**src/rtl/serial_adder_ctrl.sv**
```systemverilog
// serial_adder_ctrl: bit-serial add/subtract sequencer.
// Operands are loaded in parallel and then streamed LSB-first through a
// single full-adder bit with a registered carry. One bit is processed per
// cycle, so an operation occupies the datapath for WIDTH cycles.

module serial_adder_ctrl #(
    parameter int WIDTH = 8
) (
    input  logic             clk,
    input  logic             rst_n,
    input  logic             start,
    input  logic             sub,
    input  logic [WIDTH-1:0] a,
    input  logic [WIDTH-1:0] b,
    input  logic             c_in,
    output logic [WIDTH-1:0] sum,
    output logic             c_out,
    output logic             ovf,
    output logic             busy,
    output logic             done
);

    localparam int CNT_W = $clog2(WIDTH);
    localparam logic [CNT_W-1:0] LAST_BIT = CNT_W'(WIDTH - 1);

    typedef enum logic [1:0] {
        IDLE = 2'd0,
        RUN  = 2'd1,
        DONE = 2'd2
    } state_t;

    state_t           state_q, state_d;
    logic [WIDTH-1:0] a_sr_q, a_sr_d;
    logic [WIDTH-1:0] b_sr_q, b_sr_d;
    logic [WIDTH-1:0] sum_q, sum_d;
    logic [CNT_W-1:0] count_q, count_d;
    logic             carry_q, carry_d;
    logic             c_out_q, c_out_d;
    logic             ovf_q, ovf_d;
    logic             bit_sum;
    logic             bit_carry;

    // Next-state logic: operand load in IDLE, one full-adder step per RUN cycle,
    // and capture of carry-out/overflow on the final bit.
    always_comb begin
        state_d   = state_q;
        a_sr_d    = a_sr_q;
        b_sr_d    = b_sr_q;
        sum_d     = sum_q;
        count_d   = count_q;
        carry_d   = carry_q;
        c_out_d   = c_out_q;
        ovf_d     = ovf_q;
        bit_sum   = a_sr_q[0] ^ b_sr_q[0] ^ carry_q;
        bit_carry = (a_sr_q[0] & b_sr_q[0]) | ((a_sr_q[0] ^ b_sr_q[0]) & carry_q);

        case (state_q)
            IDLE: begin
                if (start) begin
                    // Subtraction is a + ~b + 1, so invert B and force the carry-in.
                    a_sr_d  = a;
                    b_sr_d  = sub ? ~b : b;
                    carry_d = sub ? 1'b1 : c_in;
                    count_d = '0;
                    sum_d   = '0;
                    state_d = RUN;
                end
            end
            RUN: begin
                sum_d   = {bit_sum, sum_q[WIDTH-1:1]};
                a_sr_d  = {1'b0, a_sr_q[WIDTH-1:1]};
                b_sr_d  = {1'b0, b_sr_q[WIDTH-1:1]};
                carry_d = bit_carry;
                if (count_q == LAST_BIT) begin
                    // carry_q here is the carry into the MSB; bit_carry is the carry out.
                    c_out_d = bit_carry;
                    ovf_d   = carry_q ^ bit_carry;
                    state_d = DONE;
                end else begin
                    count_d = count_q + CNT_W'(1);
                end
            end
            DONE: begin
                state_d = IDLE;
            end
            default: begin
                state_d = IDLE;
            end
        endcase
    end

    // State and datapath registers; reset clears everything, aborting any operation.
    always_ff @(posedge clk or negedge rst_n) begin
        if (!rst_n) begin
            state_q <= IDLE;
            a_sr_q  <= '0;
            b_sr_q  <= '0;
            sum_q   <= '0;
            count_q <= '0;
            carry_q <= 1'b0;
            c_out_q <= 1'b0;
            ovf_q   <= 1'b0;
        end else begin
            state_q <= state_d;
            a_sr_q  <= a_sr_d;
            b_sr_q  <= b_sr_d;
            sum_q   <= sum_d;
            count_q <= count_d;
            carry_q <= carry_d;
            c_out_q <= c_out_d;
            ovf_q   <= ovf_d;
        end
    end

    assign sum   = sum_q;
    assign c_out = c_out_q;
    assign ovf   = ovf_q;
    assign busy  = (state_q == RUN);
    assign done  = (state_q == DONE);

endmodule

```
**config.mk**
```make
export PLATFORM = ihp-sg13g2
export DESIGN_NAME = serial_adder_ctrl
export DESIGN_NICKNAME = d
export VERILOG_FILES = /design/src/rtl/serial_adder_ctrl.sv
export SDC_FILE = /design/constraint.sdc
export NUM_CORES = 1
export LEC_CHECK = 0
export ABC_AREA = 1
export CORE_MARGIN = 25
export CORE_UTILIZATION = 65
export DETAILED_ROUTE_END_ITERATION = 16
export DONT_BUFFER_PORTS = 1
export GPL_TIMING_DRIVEN = 1
export PLACE_DENSITY = 0.94
export SLEW_MARGIN = 20
export SYNTH_ARGS = -nofsm -noshare
export SYNTH_HDL_FRONTEND = slang
export SYNTH_SLANG_ARGS = --single-unit
```
**constraint.sdc**
```tcl
create_clock -name clk -period 1.5 [get_ports clk]
set_input_delay 0.225 -clock clk [delete_from_list [all_inputs] [get_ports clk]]
set_output_delay 0.225 -clock clk [all_outputs]
set_load 0.05 [all_outputs]
```
# Word-level counts from Yosys, hierarchy flattened
# Index checks and enable logic that the tools add are counted.
word_totals:
  register_bits: 32
  latch_bits: 0
  mem_bits_rw: 0
  mem_bits_ro: 0
  out_inout_bits: 12
  memories: 0
classes:
  addsub: 1
  n_mul: 0
  div: 0
  n_lt_le_gt_ge: 0
  eq_ne: 6
  shift: 0
  n_mux: 16
  bitwise_logic: 7
  reduce_logical: 6
op_table:
  columns: ["operator", "count"]
  rows:
  - ["one-hot mux 8 bit (2 select lines)", 3]
  - ["2-to-1 mux 8 bit", 4]
  - ["inverter 8 bit", 1]
  - ["2-to-1 mux 3 bit", 2]
  - ["one-hot mux 3 bit (2 select lines)", 1]
  - ["AND reduction 2 bit", 3]
  - ["2-to-1 mux 2 bit", 2]
  - ["!= test 2 bit, second input constant", 2]
  - ["one-hot mux 2 bit (2 select lines)", 1]
  - ["adder 3 x 1 -> 3 bit, second input constant", 1]
  - ["== test 3 bit, second input constant", 1]
  - ["AND reduction 3 bit", 1]
  - ["bitwise XOR 1 bit", 3]
  - ["bitwise AND 1 bit", 2]
  - ["== test 2 x 1 -> 1 bit, second input constant", 1]
  - ["== test 2 bit, second input constant", 1]
  - ["zero test 2 bit", 1]
  - ["2-to-1 mux 1 bit", 2]
  - ["!= test 2 x 1 -> 1 bit, second input constant", 1]
  - ["one-hot mux 1 bit (2 select lines)", 1]
  - ["nonzero test 2 bit", 1]
  - ["OR 1 bit", 1]

# Logic depth before layout (Yosys ltp)
# Gate-level depths: netlist (run 1).
logic_depth:
  depth_word: 4
  ltp_mapped: 7
  mapped_depth_nobuf: 6

# Least setup slack after synthesis (run 1)
# No wires, ideal clock.
synth_path:
  path_type: "reg2out"
  startpoint: "register state_q[0]"
  endpoint: "output done"
  t_arrival_ns: 0.611
  required_time_ns: 1.275
  path_slack_ns: 0.664
  stages_incl_launch_ff: 3
  path_buffers: 1
  path_cell_list: "dfrbpq_1 buf_2 nor2_1"
synth_between:
  elab_chain_len: 1
synth_lines:
  columns: ["item", "line", "source"]
  rows:
  - ["start, declared", "32", "state_t state_q, state_d;"]
  - ["start signal, assigned", "104", "state_q <= state_d;"]
  - ["== test 2 bit", "119", "assign done = (state_q == DONE);"]
  - ["end, declared", "20", "output logic done"]
# Every way passes these cells.

# Worst setup path after layout (run 1)
layout_path:
  startpoint: "register state_q[0]"
  endpoint: "output busy"
layout_between:
  elab_chain_len: 1
layout_lines:
  columns: ["item", "line", "source"]
  rows:
  - ["== test 2 x 1 -> 1 bit", "118", "assign busy = (state_q == RUN);"]
  - ["end, declared", "19", "output logic busy,"]
# Every way passes these cells.

==> results.rst, run 1 <==
.. list-table::
   :header-rows: 1

   * - Metric
     - Value
   * - Result of the run
     - complete, no violations
   * - Avg WL per Cell
     - 26.93 um
   * - Cell breakdown of the critical path
     - nand2_2 > inv_2 > buf_1
   * - Total core area
     - 0.004257 mm^2
   * - Post-Syn Area
     - 0.002894 mm^2
   * - Share of the synthesized area in the top cell type
     - between 50% and 60%
   * - Layer with the highest usage
     - Metal2
   * - Max-fanout violation count
     - 0
   * - CTS tree
     - built
   * - Storage element area
     - between 0.0015 and 0.002 mm^2
   * - Overall Global Routing Usage
     - under 10%
   * - Reported leakage power
     - approximately 100 nW
   * - Fin. max-slew vios
     - 0
   * - Post-CTS Setup Bufs
     - 0
   * - Initial antenna violation count
     - 0
   * - Ant diodes
     - 0
   * - Largest driver fanout on the critical path
     - 7
   * - Clock Root Buffer
     - buf_2
   * - TritonRoute pass-1 iters
     - 4
   * - Floorplan die area
     - approximately 0.014 mm^2
   * - Path class of the lowest-slack min-delay path
     - in -> async
   * - Share of the clock period used by the worst path
     - approximately 80%
   * - GR Util Metal2
     - between 10% and 20%
   * - Setup total negative slack
     - 0 ns
   * - Placed cell count
     - approximately 180
   * - Minimum setup slack after placement
     - roughly 0.47 ns
   * - Metal4 Resource Use GR
     - less than 1%
   * - Post-CTS Hold Fix Bufs
     - 0
   * - Initial core utilization
     - approximately two thirds
   * - Total congestion overflow
     - 0
   * - Layout net count
     - 216
   * - Final RePlAce weighted congestion
     - between 0.4 and 0.5
   * - Worst clock skew
     - 0.005288 ns
   * - Max-cap violations
     - 0
   * - Ratio of routed vias to standard cells
     - ~6.4
   * - Final wirelength
     - ~5200 um
   * - Post-detailed-route count of antenna-violating nets
     - 0
   * - Avg Inst Size Synth
     - roughly 16 um^2
   * - Floorplan die height
     - 116.7 um
   * - Stage delay of the slowest cell on the critical path
     - approximately 0.28 ns
   * - Total number of H-tree levels
     - 3
   * - Fin cells
     - 193
   * - Nets in the synthesized netlist
     - approximately 200
   * - Power spent charging and discharging nets
     - approximately 1.1 mW
   * - Gate power share
     - 26.9%
   * - Chip width
     - 116.7 um
   * - Remaining max-slew budget at the tightest pin
     - approximately 81%
   * - Layout filler cell count
     - between 150 and 200
   * - Actual transition at the worst max-transition pin
     - ~0.47 ns
   * - TritonCTS sink count
     - 32
   * - Util after Layout
     - about 68%
   * - Type of destination of the critical path
     - output pin
   * - Share of final-layout standard cells stronger than drive strength 1
     - around 8.3%
   * - RSZ-0062 raised after global routing
     - no
   * - Maximum achievable frequency
     - 0.8316 GHz
   * - Type of the worst setup path
     - reg -> out
   * - Yosys warns
     - 1
   * - Proportion of power drawn by the clock network
     - about a tenth
   * - Library cell with the largest summed area after synthesis
     - dfrbpq_1
   * - Io pins
     - 33
   * - Tmin final
     - 1.203 ns
   * - Sequential power share
     - 63.8%
   * - Clock-pin slew on the worst setup and hold paths
     - 0.05 ns
   * - Biggest area contributors in the synthesized netlist
     - dfrbpq_1 (54%), nand2_1 (13%), o21ai_1 (6.6%)
   * - Metal3 Usage GRT
     - 7.330%
   * - Switching Share
     - roughly 33%
   * - Global-route wire length before repair
     - ~8300 um
   * - Resize count post-CTS
     - 0
   * - Pin count of the biggest net entering global routing
     - 33
   * - Tapcell Cnt
     - 0
   * - Post-route setup slack
     - around 0.30 ns
   * - Standard-cell rows
     - 17
   * - Synthesis-to-layout area growth
     - 0.6269%
   * - Number of unique standard cell types used by synthesis
     - 19
   * - Number of synthesized register bits
     - 32
   * - Iteration-0 DRC count of the detailed router
     - between 70 and 80
   * - Synthesized instance count
     - between 150 and 200
   * - Final Hold Vio Count
     - 0
   * - Final total power
     - between 3 and 4 mW
   * - Number of setup violations in the final report
     - 0
   * - Arr. time, crit path
     - roughly 1 ns
   * - Cell with the largest stage delay on the worst path
     - buf_1
   * - Maximum root-to-sink buffer count
     - 2
   * - Count of unresolved DRC violations after routing
     - 0
   * - Worst voltage drop across the vdd grid
     - between 0.015 and 0.02 V
   * - Power per cell area
     - roughly 1100 mW/mm^2
   * - Data required time of the worst path
     - between 1 and 1.5 ns
   * - Clock latency reported for the late side of the worst-skew pair
     - about 0.24 ns
   * - Design internal power
     - about 2.1 mW
   * - Kind of start point of the critical path
     - register
   * - Clock buffers created by TritonCTS
     - 9
   * - Number of global-route vias before repair
     - 1,205
   * - Overall via count from detail_route
     - 1,227
   * - Number of port buffers
     - 0
   * - HPWL after detailed placement
     - around 4000 um
   * - Footprint of the multi-input gates
     - 0.001105 mm^2
   * - Sequential share of the synthesized area
     - a little over half
[cells by family after synthesis]
kind of cell,count (synthesis),synth area share [%]
flops,32,54.17
xor+xnor,9,4.514
compound gates,31,9.718
buf+inv,22,7.649
simple gates,88,23.95
[flip-flops by register name, indices dropped and copies added (netlist names)]
register  count
a_sr_q        8
b_sr_q        8
c_out         1
carry_q       1
count_q       3
ovf           1
state_q       2
sum           8
[layout by cell type, fill, tap and decap left out]
| master | Yosys | layout |
|---|---|---|
| inv_1 | 11 | 11 |
| buf_2 | 3 | 9 |
| o21ai_1 | 21 | 21 |
| nand2_1 | 53 | 53 |
| nor2_1 | 12 | 12 |
| xor2_1 | 1 | 1 |
| nand2_2 | 3 | 3 |
| or2_1 | 1 | 1 |
| dfrbpq_1 | 32 | 32 |
| inv_2 | 2 | 2 |
| nor2b_1 | 1 | 1 |
| buf_1 | 0 | 10 |
| xnor2_1 | 8 | 8 |
| inv_4 | 1 | 1 |
| a21oi_1 | 10 | 10 |
| nor3_2 | 1 | 1 |
| nand3_1 | 8 | 8 |
| nand2b_1 | 9 | 9 |
[cells in the mapped netlist]
| cell type | number |
|---|---|
| a21oi_1 | 10 |
| buf_2 | 3 |
| buf_4 | 1 |
| buf_8 | 4 |
| dfrbpq_1 | 32 |
| inv_1 | 11 |
| inv_2 | 2 |
| inv_4 | 1 |
| nand2_1 | 53 |
| nand2_2 | 3 |
| nand2b_1 | 9 |
| nand3_1 | 8 |
| nor2_1 | 12 |
| nor2b_1 | 1 |
| nor3_2 | 1 |
| o21ai_1 | 21 |
| or2_1 | 1 |
| xnor2_1 | 8 |
| xor2_1 | 1 |
[layer usage]
| layer | vias up | routed length (um) |
|---|---|---|
| Metal5 | - | 0 |
| Metal4 | 0 | 252 |
| Metal3 | 50 | 2032 |
| Metal2 | 554 | 2913 |
| Metal1 | 623 | - |
[final timing paths]
| path | from | endpoint | slack, ns | cells past startpoint |
|---|---|---|---|---|
| setup reg to reg | state_q[0] | a_sr_q[0] | 0.45 | 5 |
| max in group asynchronous | rst_n | b_sr_q[6] | 1.38 | 0 |
| hold reg to reg | b_sr_q[1] | b_sr_q[1] | 0.30 | 2 |
| hold / removal | rst_n | a_sr_q[4] | 0.08 | 0 |
| setup / recovery | state_q[0] | busy | 0.30 | 3 |
| min in group clk | a[7] | a_sr_q[7] | 0.10 | 2 |
[power groups by stage]
stage | combinational, mW | clock, mW | sequential, mW
2_1_floorplan | 0.758 | 0 | 1.99
5_1_grt | 0.969 | 0.342 | 2.07
3_3_place_gp | 0.772 | 0 | 2.04
4_1_cts | 0.851 | 0.299 | 2.04
3_5_place_dp | 0.849 | 0 | 2.06
6_report | 0.859 | 0.297 | 2.04
[worst max-delay path: cells and delay by family, from the launching register on]
family / cells / cell delay, ns
DFF: 1 / 0.23
and+or+nand+nor: 1 / 0.13
buffers and inverters: 2 / 0.38
[area by class of cell]
| type | count | share of cell area, % |
|---|---|---|
| flip-flops and latches | 32 | 53.83 |
| repair buffers | 10 | 2.492 |
| clock buffers | 9 | 2.804 |
| multi-input cells | 128 | 37.94 |
| inverters | 14 | 2.928 |
[through the flow]
stage,cell area (um^2),hold WS (ns)
after floorplan,2894,0.2681
final,2912,0.08227
after CTS,2912,0.09279
after global routing,2912,0.05677
after global placement,2830,0.2795
after detailed placement,2830,0.2844
Power figures use the tool's default switching activity.
==> run 2, diff against run 1 <==
--- a/config.mk
+++ b/config.mk
@@ -6,12 +6,13 @@
 export NUM_CORES = 1
 export LEC_CHECK = 0
 export ABC_AREA = 1
+export CORE_ASPECT_RATIO = 1.2
 export CORE_MARGIN = 25
-export CORE_UTILIZATION = 65
+export CORE_UTILIZATION = 61
 export DETAILED_ROUTE_END_ITERATION = 16
 export DONT_BUFFER_PORTS = 1
 export GPL_TIMING_DRIVEN = 1
-export PLACE_DENSITY = 0.94
+export PLACE_DENSITY = 0.9
 export SLEW_MARGIN = 20
 export SYNTH_ARGS = -nofsm -noshare
 export SYNTH_HDL_FRONTEND = slang
==> constraint.sdc (replaced) <==
create_clock -name clk -period 1.2 [get_ports clk]
set_input_delay 0.18 -clock clk [delete_from_list [all_inputs] [get_ports clk]]
set_output_delay 0.18 -clock clk [all_outputs]
set_load 0.05 [all_outputs]
==> run 2 against run 1 <==
  * Clock power up 67%
  * Non-clock buffer count increased by 1
  * Global-route usage fell by 0.18 points
  * Flip-flop and latch count stayed put
  * Critical path depth unchanged
  * Sequential power grew 25%
  * Via count fell by 5.1%
  * Cell count is 0.52% higher
  * Sequential share of layout area decreased by 1.1 points
  * Die area increased by 3.9%
  * Clock skew decreased by 0.0015 ns
  * Critical path type unchanged
  * Largest cell class unchanged
  * Largest power group unchanged
==> results.rst, run 2 (synthesis results as in run 1) <==
.. list-table::
   :header-rows: 1

   * - Metric
     - Value
   * - Result of the run
     - complete, no violations
   * - TritonCTS sink count
     - 32
   * - Reported leakage power
     - 108.8 nW
   * - Pin count of the biggest net entering global routing
     - 33
   * - Remaining max-slew budget at the tightest pin
     - 89.22%
   * - Kind of start point of the critical path
     - register
   * - Number of port buffers
     - 0
   * - Storage element area
     - 0.001568 mm^2
   * - Tmin final
     - 1.066 ns
   * - Avg WL per Cell
     - between 20 and 30 um
   * - Share of final-layout standard cells stronger than drive strength 1
     - between 8 and 9%
   * - Max-cap violations
     - 0
   * - Total core area
     - ~0.0045 mm^2
   * - Arr. time, crit path
     - between 0.8 and 0.9 ns
   * - Maximum root-to-sink buffer count
     - 2
   * - Count of unresolved DRC violations after routing
     - 0
   * - Resize count post-CTS
     - 0
   * - Io pins
     - 33
   * - Final total power
     - about 4.1 mW
   * - Floorplan die area
     - approximately 0.014 mm^2
   * - Worst voltage drop across the vdd grid
     - approximately 0.013 V
   * - Final wirelength
     - roughly 5000 um
   * - Maximum achievable frequency
     - around 0.94 GHz
   * - Max-fanout violation count
     - 0
   * - Clock-pin slew on the worst setup and hold paths
     - about 0.04 ns
   * - Worst clock skew
     - around 0.0038 ns
   * - Path class of the lowest-slack min-delay path
     - in -> async
   * - Synthesis-to-layout area growth
     - 2.633%
   * - Post-detailed-route count of antenna-violating nets
     - 0
   * - Largest driver fanout on the critical path
     - 8
   * - Overall Global Routing Usage
     - between 5 and 6%
   * - Fin. max-slew vios
     - 0
   * - Ratio of routed vias to standard cells
     - approximately 6.0
   * - Iteration-0 DRC count of the detailed router
     - 88
   * - Power per cell area
     - 1385 mW/mm^2
   * - Data required time of the worst path
     - between 1 and 1.5 ns
   * - Clock Root Buffer
     - buf_4
   * - TritonRoute pass-1 iters
     - 4
   * - Most common library cell in the layout ignoring fill and taps
     - nand2_1
   * - HPWL after detailed placement
     - 3915 um
   * - Clock buffers created by TritonCTS
     - 9
   * - Post-CTS Hold Fix Bufs
     - 0
   * - Number of setup violations in the final report
     - 0
   * - Layout filler cell count
     - 231
   * - Share of the clock period used by the worst path
     - 88.80%
   * - RSZ-0062 raised after global routing
     - no
   * - Global-route wire length before repair
     - 7941 um
   * - Setup crit start
     - state_q[0]
   * - Actual transition at the worst max-transition pin
     - approximately 0.27 ns
   * - Initial core utilization
     - between 60 and 70%
   * - Clock latency reported for the late side of the worst-skew pair
     - roughly 0.22 ns
   * - Post-CTS Setup Bufs
     - 0
   * - Initial antenna violation count
     - 0
   * - Final Hold Vio Count
     - 0
   * - Chip width
     - between 100 and 150 um
   * - Type of the worst setup path
     - reg -> out
   * - Floorplan die height
     - ~130 um
   * - Overall via count from detail_route
     - approximately 1,200
   * - Layout net count
     - about 220
   * - Ant diodes
     - 0
   * - Final RePlAce weighted congestion
     - 0.5034
   * - Standard-cell rows
     - 19
   * - Placed instance area
     - between 0.002 and 0.003 mm^2
   * - Minimum setup slack after placement
     - about 0.26 ns
   * - Total congestion overflow
     - 0
   * - Worst-case hold slack
     - 0.06257 ns
   * - Post-route setup slack
     - 0.1344 ns
   * - CTS tree
     - built
   * - Type of destination of the critical path
     - output pin
   * - Post-route standard cell area excluding fillers
     - between 0.002 and 0.003 mm^2
   * - Number of global-route vias before repair
     - roughly 1,200
   * - Critical R2R Launch
     - state_q[0]
   * - Setup total negative slack
     - 0 ns
   * - Tapcell Cnt
     - 0
   * - Footprint of the multi-input gates
     - around 0.0011 mm^2
   * - Total number of H-tree levels
     - 3
   * - Most frequent cells in the layout
     - nand2_1 (53), dfrbpq_1 (32), o21ai_1 (21)
[run 2: changes by cell type in the layout (fill, tap and decap cells not counted)]
cell	before	now
buf_2	9	1
buf_4	0	9
[run 2: final cells by class]
class                      count  area share, %
inverter                      14          2.871
clock buffer                   9          4.398
sequential                    32          52.78
timing repair buffer          11          2.749
multi-input combinational    128          37.20
[run 2: per-stage QoR]
stage,util [%],instances
after floorplan,-,182
after global placement,63.36,185
after detailed placement,63.36,185
after CTS,66.28,194
after global routing,66.28,194
final,66.28,194
[run 2: final timing paths]
kind	slack (ns)	cells after the start	to
hold reg to reg	0.30	2	b_sr_q[5]
hold / removal	0.06	0	a_sr_q[0]
max in group asynchronous	1.11	0	b_sr_q[3]
min in group clk	0.08	2	a_sr_q[7]
setup / recovery	0.13	3	done
setup reg to reg	0.23	5	b_sr_q[0]
[run 2: where the power goes]
| part | total [mW] | switching (mW) | internal [mW] |
|---|---|---|---|
| sequential | 2.56 | 0.438 | 2.12 |
| clock | 0.496 | 0.223 | 0.273 |
| combinational | 1.06 | 0.659 | 0.398 |
| total | 4.11 | 1.32 | 2.79 |
[run 2: per-layer routing]
metal   routed length, um  global-route usage, %  part of all wire, %  vias up
Metal1                  -                      -                    -      624
Metal3               1910                  7.306                   38       25
Metal2               2932                  15.14                   59      515
Metal5                  0                      0                    0        -
Metal4                124                      0                  2.5        0
[run 2: worst max-delay path, stage by stage, from the launching register on]
cell	delay [ns]
dfrbpq_1	0.20
buf_1	0.15
nor2_1	0.09
buf_1	0.22
==> run 3, diff against run 2 <==
--- a/config.mk
+++ b/config.mk
@@ -6,7 +6,6 @@
 export NUM_CORES = 1
 export LEC_CHECK = 0
 export ABC_AREA = 1
-export CORE_ASPECT_RATIO = 1.2
 export CORE_MARGIN = 25
 export CORE_UTILIZATION = 61
 export DETAILED_ROUTE_END_ITERATION = 16
==> run 3 against run 2 <==
  * Clock power fell by 26%
  * Highest routed layer is now Metal5
  * Via count rose by 3.7%
  * Largest cell class unchanged
  * Cell count rose by 0.52%
==> results.rst, run 3 (synthesis results as in run 1) <==
.. list-table::
   :header-rows: 1

   * - Metric
     - Value
   * - Share of final-layout standard cells stronger than drive strength 1
     - under 10%
   * - Maximum root-to-sink buffer count
     - 2
   * - Switching Share
     - between 30% and 40%
   * - Sequential power share
     - a little over three fifths
   * - Actual transition at the worst max-transition pin
     - 0.2615 ns
   * - Pin count of the biggest net entering global routing
     - 33
   * - Design internal power
     - 2.732 mW
   * - Final Hold Vio Count
     - 0
   * - TritonRoute pass-1 iters
     - 4
   * - Result of the run
     - complete, no violations
   * - Initial core utilization
     - between 60% and 70%
   * - Total core area
     - approximately 0.0044 mm^2
   * - Gate power share
     - roughly 28%
   * - Post-detailed-route count of antenna-violating nets
     - 0
   * - Global-route wire length before repair
     - between 7000 and 8000 um
   * - Stage delay of the slowest cell on the critical path
     - ~0.22 ns
   * - Synthesis-to-layout area growth
     - 2.571%
   * - Final RePlAce weighted congestion
     - approximately 0.5
   * - Proportion of power drawn by the clock network
     - under 10%
   * - Power spent charging and discharging nets
     - approximately 1.3 mW
   * - Count of unresolved DRC violations after routing
     - 0
   * - Max-cap violations
     - 0
   * - Avg WL per Cell
     - approximately 26 um
   * - Largest driver fanout on the critical path
     - 8
   * - Worst-case hold slack
     - 0.04679 ns
   * - Most common library cell in the layout ignoring fill and taps
     - nand2_1
   * - Io pins
     - 33
   * - Clock buffers created by TritonCTS
     - 9
   * - Tmin final
     - around 1.1 ns
   * - HPWL after detailed placement
     - about 3900 um
   * - Initial antenna violation count
     - 0
   * - Post-CTS Setup Bufs
     - 0
   * - Reported leakage power
     - a little over 100 nW
   * - Final wirelength
     - 4997 um
   * - Remaining max-slew budget at the tightest pin
     - 89.57%
   * - Metal2 layer wirelength in the final routing
     - around 2800 um
   * - Standard-cell rows
     - 17
   * - Total number of H-tree levels
     - 3
   * - Layout filler cell count
     - between 200 and 250
   * - Number of port buffers
     - 0
   * - Power per cell area
     - about 1400 mW/mm^2
   * - Critical Path Most Common Cell
     - buf_1
   * - Clock-pin slew on the worst setup and hold paths
     - around 0.060 ns
   * - Floorplan die area
     - roughly 0.014 mm^2
   * - Data required time of the worst path
     - 1.02 ns
   * - Path class of the lowest-slack min-delay path
     - in -> async
   * - Arr. time, crit path
     - 0.90 ns
   * - Cell with the largest stage delay on the worst path
     - buf_1
   * - Overall via count from detail_route
     - approximately 1,200
   * - Type of destination of the critical path
     - output pin
   * - Number of global-route vias before repair
     - around 1,100
   * - Ratio of routed vias to standard cells
     - about 6.2
   * - Layout net count
     - approximately 220
   * - Metal3 wire length
     - 2031 um
   * - TritonCTS sink count
     - 32
   * - RSZ-0062 raised after global routing
     - no
   * - Setup total negative slack
     - 0 ns
   * - Tapcell Cnt
     - 0
   * - Total congestion overflow
     - 0
   * - Cell breakdown of the critical path
     - buf_1 > nor2_1 > buf_1
   * - Ant diodes
     - 0
   * - Clock latency reported for the late side of the worst-skew pair
     - between 0.2 and 0.25 ns
   * - Iteration-0 DRC count of the detailed router
     - a little under 60
   * - Worst voltage drop across the vdd grid
     - roughly 0.021 V
   * - Number of setup violations in the final report
     - 0
   * - Chip width
     - ~120 um
   * - Type of the worst setup path
     - reg -> out
   * - CTS tree
     - built
   * - Kind of start point of the critical path
     - register
   * - Overall Global Routing Usage
     - between 5 and 6%
   * - Maximum achievable frequency
     - around 0.92 GHz
   * - Share of the clock period used by the worst path
     - approximately 90%
   * - Clock Root Buffer
     - buf_2
   * - Post-CTS Hold Fix Bufs
     - 0
   * - Worst clock skew
     - ~0.01 ns
   * - Max-fanout violation count
     - 0
   * - Most frequent cells in the layout
     - nand2_1 (53), dfrbpq_1 (32), o21ai_1 (21)
   * - Fin. max-slew vios
     - 0
   * - Floorplan die height
     - approximately 120 um
   * - Metal4 wire len
     - approximately 180 um
run 3: cell types whose count changed in the layout (fill, tap and decap cells not counted):
cell | before | now
buf_1 | 10 | 9
buf_4 | 9 | 0
buf_16 | 0 | 1
buf_2 | 1 | 11
run 3: what timing repair did:
action | CTS | global route
endpoints found under the hold margin | 0 | 0
setup endpoints to repair | 0 | 1
gates resized for setup | 0 | 1
run 3: worst paths after layout:
path / cells after the start / slack (ns) / startpoint / to
max in group asynchronous: 0 / 1.12 / rst_n / sum[5]
worst max register to register: 6 / 0.25 / state_q[0] / a_sr_q[0]
worst min register to register: 2 / 0.30 / b_sr_q[2] / b_sr_q[2]
worst min-delay path: 0 / 0.05 / rst_n / a_sr_q[3]
worst max-delay path: 3 / 0.12 / state_q[0] / done
min in group clk: 2 / 0.07 / a[7] / a_sr_q[7]
run 3: per-stage QoR:
step / total power [mW] / cells / utilization (%) / area (um^2) / setup WS (ns)
4_1_cts: 4.058 / 195 / 67.73 / 2967 / 0.05994
3_3_place_gp: 3.607 / 186 / 65.87 / 2885 / 0.3454
3_5_place_dp: 3.694 / 186 / 65.87 / 2885 / 0.2669
5_1_grt: 4.297 / 195 / 67.77 / 2968 / 0.05363
2_1_floorplan: 3.439 / 182 / - / 2894 / 0.4093
6_report: 4.052 / 195 / 67.77 / 2968 / 0.1151
run 3: power by group through the flow:
stage	Clock [mW]	Combinational, mW	Sequential [mW]
finish	0.369	1.14	2.54
global route	0.426	1.29	2.59
CTS	0.374	1.13	2.55
detailed placement	0	1.12	2.57
global placement	0	1.06	2.55
floorplan	0	0.948	2.49
run 3: cell type report:
class / instances / area (um^2) / area share (%)
multi-input combinational: 128 / 1105 / 37.22
clock buffer: 9 / 81.65 / 2.751
inverter: 14 / 85.28 / 2.873
timing repair buffer: 12 / 128.8 / 4.340
sequential: 32 / 1568 / 52.81
run 3: critical path, delay by kind of cell, from the launching register on:
kind	cells	cell delay [ns]
DFF	1	0.21
and+or+nand+nor	1	0.09
buffers and inverters	2	0.38
run 3: metal layers:
metal | vias up | track usage (%) | share of wire [%]
Metal1 | 624 | - | -
Metal2 | 540 | 13.92 | 55
Metal3 | 39 | 7.371 | 41
Metal4 | 4 | 0 | 3.6
Metal5 | - | 0 | 0.32
